File: src/rtl/stack_unit_pkg.sv
// Shared encodings for the PUSH/POP stack sequencer: register indices,
// pair and op codes, and the FSM state type.
package stack_unit_pkg;

    localparam logic [2:0] REG_A    = 3'd0;
    localparam logic [2:0] REG_B    = 3'd1;
    localparam logic [2:0] REG_C    = 3'd2;
    localparam logic [2:0] REG_D    = 3'd3;
    localparam logic [2:0] REG_E    = 3'd4;
    localparam logic [2:0] REG_H    = 3'd5;
    localparam logic [2:0] REG_L    = 3'd6;
    localparam logic [2:0] REG_RSVD = 3'd7;

    localparam logic [1:0] PAIR_BC = 2'b00;
    localparam logic [1:0] PAIR_DE = 2'b01;
    localparam logic [1:0] PAIR_HL = 2'b10;
    localparam logic [1:0] PAIR_AR = 2'b11;

    localparam logic OP_PUSH = 1'b0;
    localparam logic OP_POP  = 1'b1;

    typedef enum logic [2:0] {
        ST_IDLE,
        ST_PUSH_HI,
        ST_PUSH_LO,
        ST_POP_LO,
        ST_POP_HI,
        ST_DONE
    } state_e;

endpackage

File: src/rtl/pair_decode.sv
// Maps a register-pair code to its high and low register-file indices.
module pair_decode
    import stack_unit_pkg::*;
(
    input  logic [1:0] pair_i,
    output logic [2:0] hi_sel_o,
    output logic [2:0] lo_sel_o
);

    always_comb begin
        hi_sel_o = REG_A;
        lo_sel_o = REG_RSVD;
        unique case (pair_i)
            PAIR_BC: begin hi_sel_o = REG_B; lo_sel_o = REG_C;    end
            PAIR_DE: begin hi_sel_o = REG_D; lo_sel_o = REG_E;    end
            PAIR_HL: begin hi_sel_o = REG_H; lo_sel_o = REG_L;    end
            PAIR_AR: begin hi_sel_o = REG_A; lo_sel_o = REG_RSVD; end
        endcase
    end

endmodule

File: src/rtl/stack_unit.sv
// Register-pair PUSH/POP sequencer: owns SP, drives the register file and
// a request/ready byte memory port. PUSH writes hi then lo downward; POP reads lo then hi upward.
module stack_unit
    import stack_unit_pkg::*;
#(
    parameter logic [15:0] SP_RESET = 16'hFFFF
) (
    input  logic        clk,
    input  logic        reset,
    input  logic        cmd_valid,
    output logic        cmd_ready,
    input  logic        cmd_op,
    input  logic [1:0]  cmd_pair,
    input  logic        sp_load,
    input  logic [15:0] sp_load_val,
    output logic [15:0] sp_out,
    output logic        busy,
    output logic        done,
    output logic [2:0]  rf_read_sel,
    input  logic [7:0]  rf_rd_data,
    output logic [2:0]  rf_write_sel,
    output logic [7:0]  rf_wdata,
    output logic        rf_we,
    output logic [15:0] mem_addr,
    output logic [7:0]  mem_wdata,
    output logic        mem_req,
    output logic        mem_we,
    input  logic [7:0]  mem_rdata,
    input  logic        mem_ready
);

    state_e      state_q;
    logic [15:0] sp_q;
    logic [2:0]  hi_q, lo_q;
    logic [2:0]  rd_sel_q, wr_sel_q;
    logic [7:0]  rf_wdata_q;
    logic        rf_we_q, done_q;
    logic [15:0] addr_q;
    logic        req_q, we_q;
    logic [2:0]  hi_sel, lo_sel;

    pair_decode u_pair_decode (
        .pair_i   (cmd_pair),
        .hi_sel_o (hi_sel),
        .lo_sel_o (lo_sel)
    );

    assign cmd_ready    = (state_q == ST_IDLE) && !sp_load;
    assign busy         = (state_q != ST_IDLE);
    assign sp_out       = sp_q;
    assign done         = done_q;
    assign rf_read_sel  = rd_sel_q;
    assign rf_write_sel = wr_sel_q;
    assign rf_wdata     = rf_wdata_q;
    assign rf_we        = rf_we_q;
    assign mem_addr     = addr_q;
    assign mem_req      = req_q;
    assign mem_we       = we_q;
    // Register data flows straight through; rd_sel_q is held during wait states.
    assign mem_wdata    = (state_q == ST_PUSH_HI || state_q == ST_PUSH_LO) ? rf_rd_data : 8'h00;

    always_ff @(posedge clk or negedge reset) begin
        if (!reset) begin
            state_q    <= ST_IDLE;
            sp_q       <= SP_RESET;
            hi_q       <= 3'd0;
            lo_q       <= 3'd0;
            rd_sel_q   <= 3'd0;
            wr_sel_q   <= 3'd0;
            rf_wdata_q <= 8'h00;
            rf_we_q    <= 1'b0;
            done_q     <= 1'b0;
            addr_q     <= 16'h0000;
            req_q      <= 1'b0;
            we_q       <= 1'b0;
        end else begin
            rf_we_q <= 1'b0;
            done_q  <= 1'b0;
            unique case (state_q)
                ST_IDLE: begin
                    if (sp_load) begin
                        sp_q <= sp_load_val;
                    end else if (cmd_valid) begin
                        hi_q  <= hi_sel;
                        lo_q  <= lo_sel;
                        req_q <= 1'b1;
                        if (cmd_op == OP_PUSH) begin
                            state_q  <= ST_PUSH_HI;
                            addr_q   <= sp_q - 16'd1;
                            rd_sel_q <= hi_sel;
                            we_q     <= 1'b1;
                        end else begin
                            state_q <= ST_POP_LO;
                            addr_q  <= sp_q;
                            we_q    <= 1'b0;
                        end
                    end
                end
                ST_PUSH_HI: if (mem_ready) begin
                    state_q  <= ST_PUSH_LO;
                    addr_q   <= sp_q - 16'd2;
                    rd_sel_q <= lo_q;
                end
                ST_PUSH_LO: if (mem_ready) begin
                    state_q <= ST_DONE;
                    sp_q    <= sp_q - 16'd2;
                    req_q   <= 1'b0;
                    we_q    <= 1'b0;
                    done_q  <= 1'b1;
                end
                ST_POP_LO: if (mem_ready) begin
                    state_q    <= ST_POP_HI;
                    rf_wdata_q <= mem_rdata;
                    wr_sel_q   <= lo_q;
                    rf_we_q    <= 1'b1;
                    addr_q     <= sp_q + 16'd1;
                end
                ST_POP_HI: if (mem_ready) begin
                    state_q    <= ST_DONE;
                    rf_wdata_q <= mem_rdata;
                    wr_sel_q   <= hi_q;
                    rf_we_q    <= 1'b1;
                    sp_q       <= sp_q + 16'd2;
                    req_q      <= 1'b0;
                    done_q     <= 1'b1;
                end
                ST_DONE: state_q <= ST_IDLE;
                default: state_q <= ST_IDLE;
            endcase
        end
    end

endmodule

File: config.mk
export PLATFORM = ihp-sg13g2
export DESIGN_NAME = stack_unit
export DESIGN_NICKNAME = d
export VERILOG_FILES = /design/src/rtl/stack_unit_pkg.sv /design/src/rtl/pair_decode.sv /design/src/rtl/stack_unit.sv
export SDC_FILE = /design/constraint.sdc
export NUM_CORES = 1
export LEC_CHECK = 0
export BUFFER_PORTS_ARGS = -buffer_cell sg13g2_buf_4
export CAP_MARGIN = 20
export CORE_ASPECT_RATIO = 1.25
export CORE_MARGIN = 20
export CORE_UTILIZATION = 30
export DETAILED_ROUTE_END_ITERATION = 8
export PLACE_DENSITY = 0.47
export SETUP_SLACK_MARGIN = 0.1
export SYNTH_ARGS = -nofsm -noshare
export SYNTH_HDL_FRONTEND = slang
export SYNTH_SLANG_ARGS = --single-unit
export TNS_END_PERCENT = 10
File: constraint.sdc
create_clock -name clk -period 1.3 [get_ports clk]
set_input_delay 0.26 -clock clk [delete_from_list [all_inputs] [get_ports clk]]
set_output_delay 0.26 -clock clk [all_outputs]
set_load 0.01 [all_outputs]
==> impl_metrics.tcl, run 1 <==
set metrics [dict create \
    nNetsFinal 722 \
    vias 4143 \
    skew_ns 0.008846 \
    crit-reg2reg-launch "sp_out[12]$_DFFE_PN1P_" \
    multiInputGateArea_sq_mm 0.003603 \
    cts_hold_buf 0 \
    drv_fanout 1 \
    hold_violations 0 \
    grt_pass1_vias 4228 \
    hp-start "sp_load_val[0]" \
    synth_nets 511 \
    die_y_microns 209.7 \
    cellPowerDensity_mw_per_mm2 1166 \
    initial_core_util 0.3069 \
    rr_worst_depth 7 \
    rsz0062_at_grt "true" \
    drv_cap 0 \
    clkSinkCount 59 \
    netlist_area_sq_mm 0.006909 \
    timing.fmax_mhz 762.6 \
    hpwl_mm 15.99 \
    yosys.area.top_type "dfrbpq_1" \
    cp_max_fo 8 \
    drt-vias-per-instance 6.048 \
    cts_max_level 4 \
    syn_inst 471 \
    hold_class "in2reg" \
    fin_util 0.4587 \
    die_w_microns 175.7 \
    cts_buffers 17 \
    grt_antenna_before_repair 0 \
    detail_route.wl_per_cell_microns 28.92 \
    core_sq_mm 0.02251 \
    max_slew_margin 0.8956 \
    finalCriticalPeriod_ns 1.311 \
    cp-endpoint "mem_wdata[5]" \
    synth.area.top_cells "dfrbpq_1 (42%), o21ai_1 (6.2%), mux2_1 (5.8%)" \
    max_stage_delay_ns 0.19 \
    yosysWarnings 1 \
    synth.ff_latch_count 59 \
    ys_types 31 \
    tap_cells 0 \
    n_fill_cell 1404 \
    drive_gt1_frac 0.3416 \
    drc_errors 0 \
    dr.pass1.iters 4 \
    leakage_uw 0.8368 \
    whs_ns 0.1340 \
    worstReg2RegEnd "sp_out[15]$_DFFE_PN1P_" \
    tightest_slew_ns 0.2619 \
    path_clk_slew_ns 0.03 \
    final-seq-area_sq_mm 0.002903 \
    netlist.area_leader.share 0.4184 \
    grtUsageTotal 0.07267 \
    ant_nets 0 \
    fp-row-count 44 \
    wl_mm 19.81 \
    ir_drop_v 0.01552 \
    pre_cts_ws_ns -0.04396 \
    n_antenna_cell 0 \
    setup_viol 8 \
    clockBufferDepth 2 \
    final_max_slew_viol_count 0 \
    reg2reg_slack_ns 0.02 \
    setup_slack_ns -0.01123 \
    die-area_sq_mm 0.03685 \
    ioPinCount 100 \
    start_kind "flip-flop" \
    seq_area_frac_synth 0.4184 \
    end_kind "output pin" \
    syn_to_final_growth_pct 49.48 \
    grt-ovfl-total 0 \
    cp.required_ns 1.04 \
    clk_latency_ns 0.30 \
    path_class "reg2out" \
    drt_iter0_drc 298 \
    violations "fanout limit, setup timing" \
    status "complete, but fails checks" \
    syn_area_per_cell_sq_um 14.67 \
    gp_congestion 0.5588 \
    cp-startpoint "state_q[2]$_DFFE_PN0P_" \
    grt_pass1_wl_mm 29.93 \
    slowest_stage "dfrbpq_2" \
    finalCritPeriodShare 1.009 \
    numPortBuffers 99 \
    root_buffer "buf_8" \
    cts_tree "built" \
    cp_cell_sequence "nand2b_2 > nor2_2 > nand2b_1 > buf_8 > and2_1 > buf_8" \
    arrival_ns 1.05 \
    cp_common_cell "buf_8" \
    grt_max_degree 17 \
]
[registers in the layout, indices dropped and copies added (netlist names)]
name / cells
done: 1
hi_q: 3
lo_q: 3
mem_addr: 16
mem_req: 1
mem_we: 1
rf_read_sel: 3
rf_wdata: 8
rf_we: 1
rf_write_sel: 3
sp_out: 16
state_q: 3
[area by class of cell]
class	instances	share of cell area
Clock buffer	17	0.07256
Clock inverter	5	0.002635
Inverter	26	0.01441
Multi-Input combinational cell	338	0.3489
Sequential cell	59	0.2811
Timing Repair Buffer	240	0.2804
[power by group]
group          internal (uW)  switching, uW
sequential              3660            379
combinational           2790           2660
clock                   1850            710
total                   8300           3740
[Yosys cell counts]
cell type  count
a221oi_1      11
or2_1          4
inv_1         26
buf_4          1
buf_1         39
nor3_2         3
a22oi_1       33
nand2b_1       6
or3_1          2
mux2_1        22
and2_1        16
nand3b_1       3
a21oi_1       21
buf_2          7
nor4_2         2
nand2_1       50
mux4_1         1
xnor2_1       15
nor3_1        13
a21o_1         7
xor2_1         1
and3_1         1
o21ai_1       47
nand4_1       11
nor2_2         1
nor2b_1       12
nor4_1         5
nand3_1       15
dfrbpq_1      59
buf_16         1
nor2_1        36
[critical path: cells and delay by family, from the launching register on]
kind | cells | cell delay, ns
AND/OR/NAND/NOR | 4 | 0.40
flip-flops | 1 | 0.19
buffers and inverters | 2 | 0.17
[stage by stage]
step	cell area, sq um	TNS (ns)	cells	total power [uW]
after CTS	10150	-0.09533	677	11960
after detailed placement	8990	-0.06584	645	8918
after global routing	10330	-1.215	685	12720
after floorplan	6909	0	471	6535
after global placement	8990	-0.005340	645	8897
final	10330	-0.04298	685	12050
[what timing repair did]
item,in CTS,in global routing
pin swaps,29,24
setup buffers,10,8
endpoints found under the setup margin,38,60
resized for setup,66,31
[logic make-up after synthesis]
group | count (synthesis) | share of synthesized area
AOI/OAI and AO/OA | 119 | 0.1771
xor gates and xnor gates | 16 | 0.03362
buffers and inverters | 74 | 0.07932
DFF | 59 | 0.4184
muxes | 23 | 0.06330
and+or+nand+nor | 180 | 0.2282
[placed cells by master, fill, tap and decap left out, drive strengths merged, types with 4 or more instances in the layout]
cell type and instances:
a21oi 21, or2 4, nand4 11, a21o 7, xnor2 15, a22oi 33, and2 16, nor2b 12
inv 31, o21ai 47, mux2 22, nand2b 6, nor3 16, nand3 15, nor2 37, dfrbpq 59
buf 257, nand2 50, nor4 7, a221oi 11
[per-layer routing]
metal,track usage,vias up,wire length (microns)
Metal3,0.1116,125,8560
Metal1,-,2123,-
Metal2,0.1855,1892,10410
Metal5,0,-,6
Metal4,0.001942,3,836
[worst min path at each step]
| stage | cells past startpoint | end | slack (ns) |
|---|---|---|---|
| finish | 2 | sp_out[0]$_DFFE_PN1P_ | 0.13 |
| global route | 2 | sp_out[0]$_DFFE_PN1P_ | 0.12 |
| CTS | 2 | sp_out[0]$_DFFE_PN1P_ | 0.12 |
| detailed placement | 2 | hi_q[1]$_DFFE_PN0P_ | 0.28 |
| global placement | 2 | rf_read_sel[0]$_DFFE_PN0P_ | 0.28 |
| floorplan | 2 | hi_q[1]$_DFFE_PN0P_ | 0.26 |
(Power assumes the default switching activity.)
==> run 2, diff against run 1 <==
- ABC_AREA: not set -> 1
==> impl_metrics.tcl, run 2 <==
set metrics [dict create \
    status "complete, but fails checks" \
    violations "fanout limit" \
    synth.ff_latch_count 59 \
    cellPowerDensity_mw_per_mm2 1201 \
    final_max_slew_viol_count 0 \
    seq_area_frac_synth 0.4110 \
    die_w_microns 176.9 \
    min_path_cells 2 \
    setup_viol 0 \
    drt_iter0_drc 184 \
    pre_cts_ws_ns -0.09278 \
    syn_to_final_growth_pct 49.05 \
    yosysWarnings 1 \
    dr.pass1.iters 5 \
    finalCriticalPeriod_ns 1.279 \
    n_antenna_cell 0 \
    numPortBuffers 99 \
    cts_tree "built" \
    grtUsageTotal 0.07497 \
    vias 4355 \
    drc_errors 0 \
    root_buffer "buf_8" \
    final_common_cell "buf_4" \
    rr_worst_depth 12 \
    total_power_uw 12590 \
    slowest_stage "dfrbpq_2" \
    n_fill_cell 1441 \
    cts_max_level 4 \
    leakage_uw 0.8307 \
    gp_congestion 0.5167 \
    clk_latency_ns 0.30 \
    path_class "reg2reg" \
    arrival_ns 1.47 \
    max_slew_margin 0.8986 \
    layout_common_cells "buf_4 (102), buf_1 (101), nand2_1 (71), a21oi_1 (51)" \
    synth.area.top_cells "dfrbpq_1 (41%), nand2_1 (8.7%), a21oi_1 (7.1%)" \
    hold_class "in2reg" \
    nNetsFinal 793 \
    drive_gt1_frac 0.3399 \
    synth_nets 557 \
    ant_nets 0 \
    drv_cap 0 \
    tap_cells 0 \
    ys_types 33 \
    core_sq_mm 0.02267 \
    hp-start "mem_rdata[5]" \
    cp_cell_sequence "nand2_2 > nor2b_2 > buf_1 > nand2_2 > nor3_2 > nand3_1 > nand2_1 > nand2_2 > nand2_2 > nand2_2 > nor2b_2 > nor2_2" \
    synth-main-ff-cell "dfrbpq_1" \
    netlist.area_leader.share 0.4110 \
    synthTopCellsByCount "nand2_1 (84), dfrbpq_1 (59), a21oi_1 (55)" \
    grt_antenna_before_repair 0 \
    clockBufferDepth 2 \
    clkSinkCount 59 \
    reg2reg_slack_ns 0.02 \
    syn_inst 517 \
    rsz0062_at_grt "true" \
    cp.required_ns 1.49 \
    ioPinCount 100 \
    skew_ns 0.02943 \
    crit-reg2reg-launch "sp_out[1]$_DFFE_PN1P_" \
    grt_pass1_vias 4422 \
    end_kind "flip-flop" \
    initial_core_util 0.3102 \
    hpwl_mm 16.65 \
    cts_buffers 17 \
    detail_route.wl_per_cell_microns 27.49 \
    cp_common_cell "nand2_2" \
    start_kind "flip-flop" \
    grt_max_degree 17 \
    max_stage_delay_ns 0.21 \
    finalCritPeriodShare 0.9837 \
    timing.fmax_mhz 781.9 \
    cp_max_fo 5 \
    grt_pass1_wl_mm 30.80 \
    hold_violations 0 \
    drv_fanout 1 \
    grt-ovfl-total 0 \
    syn_area_per_cell_sq_um 13.60 \
    setup_slack_ns 0.02114 \
    fp-row-count 44 \
    die-area_sq_mm 0.03737 \
    yosysMostFrequentCell "nand2_1" \
    worstReg2RegEnd "mem_addr[12]$_DFFE_PN0P_" \
    die_y_microns 211.2 \
    yosys.area.top_type "dfrbpq_1" \
    wl_mm 20.78 \
    tightest_slew_ns 0.2544 \
    ir_drop_v 0.01714 \
    holdPathEnd "rf_wdata[5]$_DFFE_PN0P_" \
    path_clk_slew_ns 0.03 \
    drt-vias-per-instance 5.761 \
    netlist_area_sq_mm 0.007033 \
]
## run 2: repair_timing
action / 4_1_cts / 5_1_grt
pin swaps: 12 / 25
setup endpoints to repair: 45 / 63
hold buffers: 0 / 0
resized for setup: 29 / 57
setup buffers: 17 / 13
## run 2: logic make-up after synthesis
kind of cell    after synthesis  synth area share
simple gates                245            0.3019
compound gates              122            0.1661
mux                           9           0.02322
buf+inv                      75           0.08334
flops                        59            0.4110
xor+xnor                      7           0.01445
## run 2: worst max path at each step
stage	start	to	slack, ns	cells after the start
6_report	sp_out[1]$_DFFE_PN1P_	mem_addr[12]$_DFFE_PN0P_	0.02	12
3_3_place_gp	sp_out[1]$_DFFE_PN1P_	mem_addr[10]$_DFFE_PN0P_	-0.04	9
4_1_cts	state_q[0]$_DFFE_PN0P_	mem_wdata[0]	0.05	7
3_5_place_dp	state_q[1]$_DFFE_PN0P_	sp_out[12]$_DFFE_PN1P_	-0.09	10
5_1_grt	state_q[1]$_DFFE_PN0P_	mem_wdata[0]	-0.07	5
2_1_floorplan	state_q[2]$_DFFE_PN0P_	mem_wdata[0]	0.12	6
## run 2: area by class of cell
type | count | area (sq um) | area share
clock buffer | 17 | 749.3 | 0.07149
timing repair buffer | 239 | 2743 | 0.2617
sequential | 59 | 2910 | 0.2777
inverter | 53 | 348.4 | 0.03324
clock inverter | 5 | 27.22 | 0.002597
multi-input combinational | 383 | 3703 | 0.3533
## run 2: critical path, delay by kind of cell, from the launching register on
family / cells / cell delay, ns
AND/OR/NAND/NOR: 11 / 0.87
flip-flops: 1 / 0.21
buffers and inverters: 1 / 0.11
## run 2: power breakdown
part / internal, uW / switching, uW
sequential: 3730 / 430
clock: 1850 / 710
combinational: 2800 / 3070
## run 2: per-stage QoR
stage               hold WS (ns)  instance area [sq um]    util  setup TNS (ns)  instances
global placement          0.2778                   9105  0.4016        -0.04259        703
detailed placement        0.2830                   9112  0.4019         -0.3760        704
floorplan                 0.2688                   7033       -               0        517
CTS                       0.1311                  10130  0.4466               0        743
finish                    0.1593                  10480  0.4623               0        756
global route              0.1017                  10480  0.4623         -0.8602        756
## run 2: routing by layer
layer	part of all wire	wire length, microns	global-route usage	vias up
Metal5	0	0	0	-
Metal2	0.54	11180	0.1917	2000
Metal1	-	-	-	2248
Metal4	0.040	835	0.003736	0
Metal3	0.42	8766	0.1135	107
==> run 3, diff against run 2 <==
==> constraint.sdc (replaced) <==
create_clock -name clk -period 1.3 [get_ports clk]
set_input_delay 0 -clock clk [delete_from_list [all_inputs] [get_ports clk]]
set_output_delay 0 -clock clk [all_outputs]
set_load 0.01 [all_outputs]
==> impl_metrics.tcl, run 3 (synthesis gave the netlist of run 2 again) <==
set metrics [dict create \
    status "complete, but fails checks" \
    violations "fanout limit" \
    hold_violations 0 \
    cts_tree "built" \
    core_sq_mm 0.02267 \
    leakage_uw 0.8179 \
    path_clk_slew_ns 0.03 \
    wl_mm 21.34 \
    cp_common_cell "nand2_2" \
    cp.required_ns 1.48 \
    drv_cap 0 \
    final_common_cell "buf_4" \
    grt-ovfl-total 0 \
    ant_nets 0 \
    wl_metal2_mm 11.83 \
    whs_ns 0.1971 \
    cts_max_level 4 \
    die-area_sq_mm 0.03737 \
    timing.fmax_mhz 786.4 \
    rr_worst_depth 10 \
    hp-start "rf_rd_data[6]" \
    cts_buffers 17 \
    hpwl_mm 16.68 \
    numPortBuffers 99 \
    rsz0062_at_grt "true" \
    grt_antenna_before_repair 0 \
    cp_max_fo 5 \
    fin_util 0.4846 \
    max_slew_margin 0.8893 \
    top_layer_used "Metal5" \
    die_y_microns 211.2 \
    final_max_slew_viol_count 0 \
    drc_errors 0 \
    tap_cells 0 \
    dr.pass1.iters 4 \
    tns_ns 0 \
    end_kind "flip-flop" \
    drt-vias-per-instance 5.699 \
    clkSinkCount 59 \
    ioPinCount 100 \
    clockBufferDepth 2 \
    skew_ns 0.003272 \
    grt_pass1_vias 4537 \
    hold_class "in2out" \
    slowest_stage "dfrbpq_2" \
    gp_congestion 0.5172 \
    grtUsageTotal 0.07598 \
    total_power_uw 12650 \
    die_w_microns 176.9 \
    ir_drop_v 0.01199 \
    drive_gt1_frac 0.3316 \
    path_class "reg2reg" \
    design_area_sq_mm 0.01099 \
    initial_core_util 0.3102 \
    syn_to_final_growth_pct 56.24 \
    n_fill_cell 1369 \
    grt_pass1_wl_mm 31.56 \
    place_area_sq_mm 0.009072 \
    wl_metal4_microns 560 \
    root_buffer "buf_8" \
    cp_cell_sequence "nand2_2 > nor2b_2 > nand2_2 > nor2_2 > nand3b_1 > buf_1 > nand2_2 > a21oi_2 > nor2b_2 > nor2_2" \
    max_stage_delay_ns 0.21 \
    layout_common_cells "buf_4 (105), buf_1 (101), nand2_1 (67), dfrbpq_1 (51), o21ai_1 (48)" \
    grt_max_degree 17 \
    wl_metal3_mm 8.941 \
    min_path_cells 3 \
    crit-reg2reg-launch "sp_out[1]$_DFFE_PN1P_" \
    arrival_ns 1.45 \
    tightest_slew_ns 0.2775 \
    detail_route.wl_per_cell_microns 27.12 \
    finalCritPeriodShare 0.9782 \
    start_kind "flip-flop" \
    n_antenna_cell 0 \
    cp-startpoint "sp_out[1]$_DFFE_PN1P_" \
    drt_iter0_drc 186 \
    clk_latency_ns 0.29 \
    vias 4485 \
    setup_viol 0 \
    cellPowerDensity_mw_per_mm2 1151 \
    nNetsFinal 824 \
    drv_fanout 1 \
    finalCriticalPeriod_ns 1.272 \
    fp-row-count 44 \
]
[run 3: changes by cell type in the layout (fill, tap and decap cells not counted), sizes merged]
cell and change:
dlygate4sd3 +31
[run 3: worst max-delay path: cells and delay by family (launching register included)]
kind                   cells  cell delay (ns)
and+or+nand+nor            8             0.77
buffers and inverters      1             0.12
AOI/OAI and AO/OA          1             0.06
DFF                        1             0.21
[run 3: repair_timing]
item                                   in CTS  in global routing
setup buffers                              14                 21
pin swaps                                  10                 39
resized for setup                          20                 62
hold buffers                               30                  1
setup endpoints to repair                  37                 53
endpoints found under the hold margin      38                  1
[run 3: path summary, 6_finish.rpt]
path | slack, ns | end
setup / recovery | 0.03 | mem_addr[12]$_DFFE_PN0P_
hold / removal | 0.20 | mem_wdata[6]
setup reg to reg | 0.03 | mem_addr[12]$_DFFE_PN0P_
hold reg to reg | 0.29 | hi_q[0]$_DFFE_PN0P_
max in group asynchronous | 0.51 | mem_addr[3]$_DFFE_PN0P_
min in group asynchronous | 0.30 | sp_out[8]$_DFFE_PN1P_
[run 3: metrics by stage]
| stage | std cells | setup slack (ns) |
|---|---|---|
| final | 787 | 0.02839 |
| after CTS | 765 | 0.04748 |
| after global routing | 787 | -0.01892 |
| after floorplan | 517 | 0.1402 |
| after detailed placement | 699 | -0.06907 |
| after global placement | 699 | -0.09335 |
[run 3: power breakdown]
part           internal (uW)  total, uW  switching (uW)
registers               3720       4160             442
clock network           1850       2570             722
logic                   2800       5920            3120
total                   8360      12700            4290
[run 3: per-layer routing]
metal / track usage / up-vias
Metal1: - / 2315
Metal2: 0.2011 / 2072
Metal3: 0.1118 / 95
Metal4: 0.001085 / 3
Metal5: 0 / -
[run 3: area by class of cell]
| cell class | instances | area, sq um | area share |
|---|---|---|---|
| multi-input combinational | 383 | 3743 | 0.3407 |
| clock inverter | 5 | 27.22 | 0.002477 |
| clock buffer | 17 | 749.3 | 0.06820 |
| timing repair buffer | 270 | 3222 | 0.2933 |
| inverter | 53 | 341.1 | 0.03104 |
| sequential | 59 | 2905 | 0.2644 |
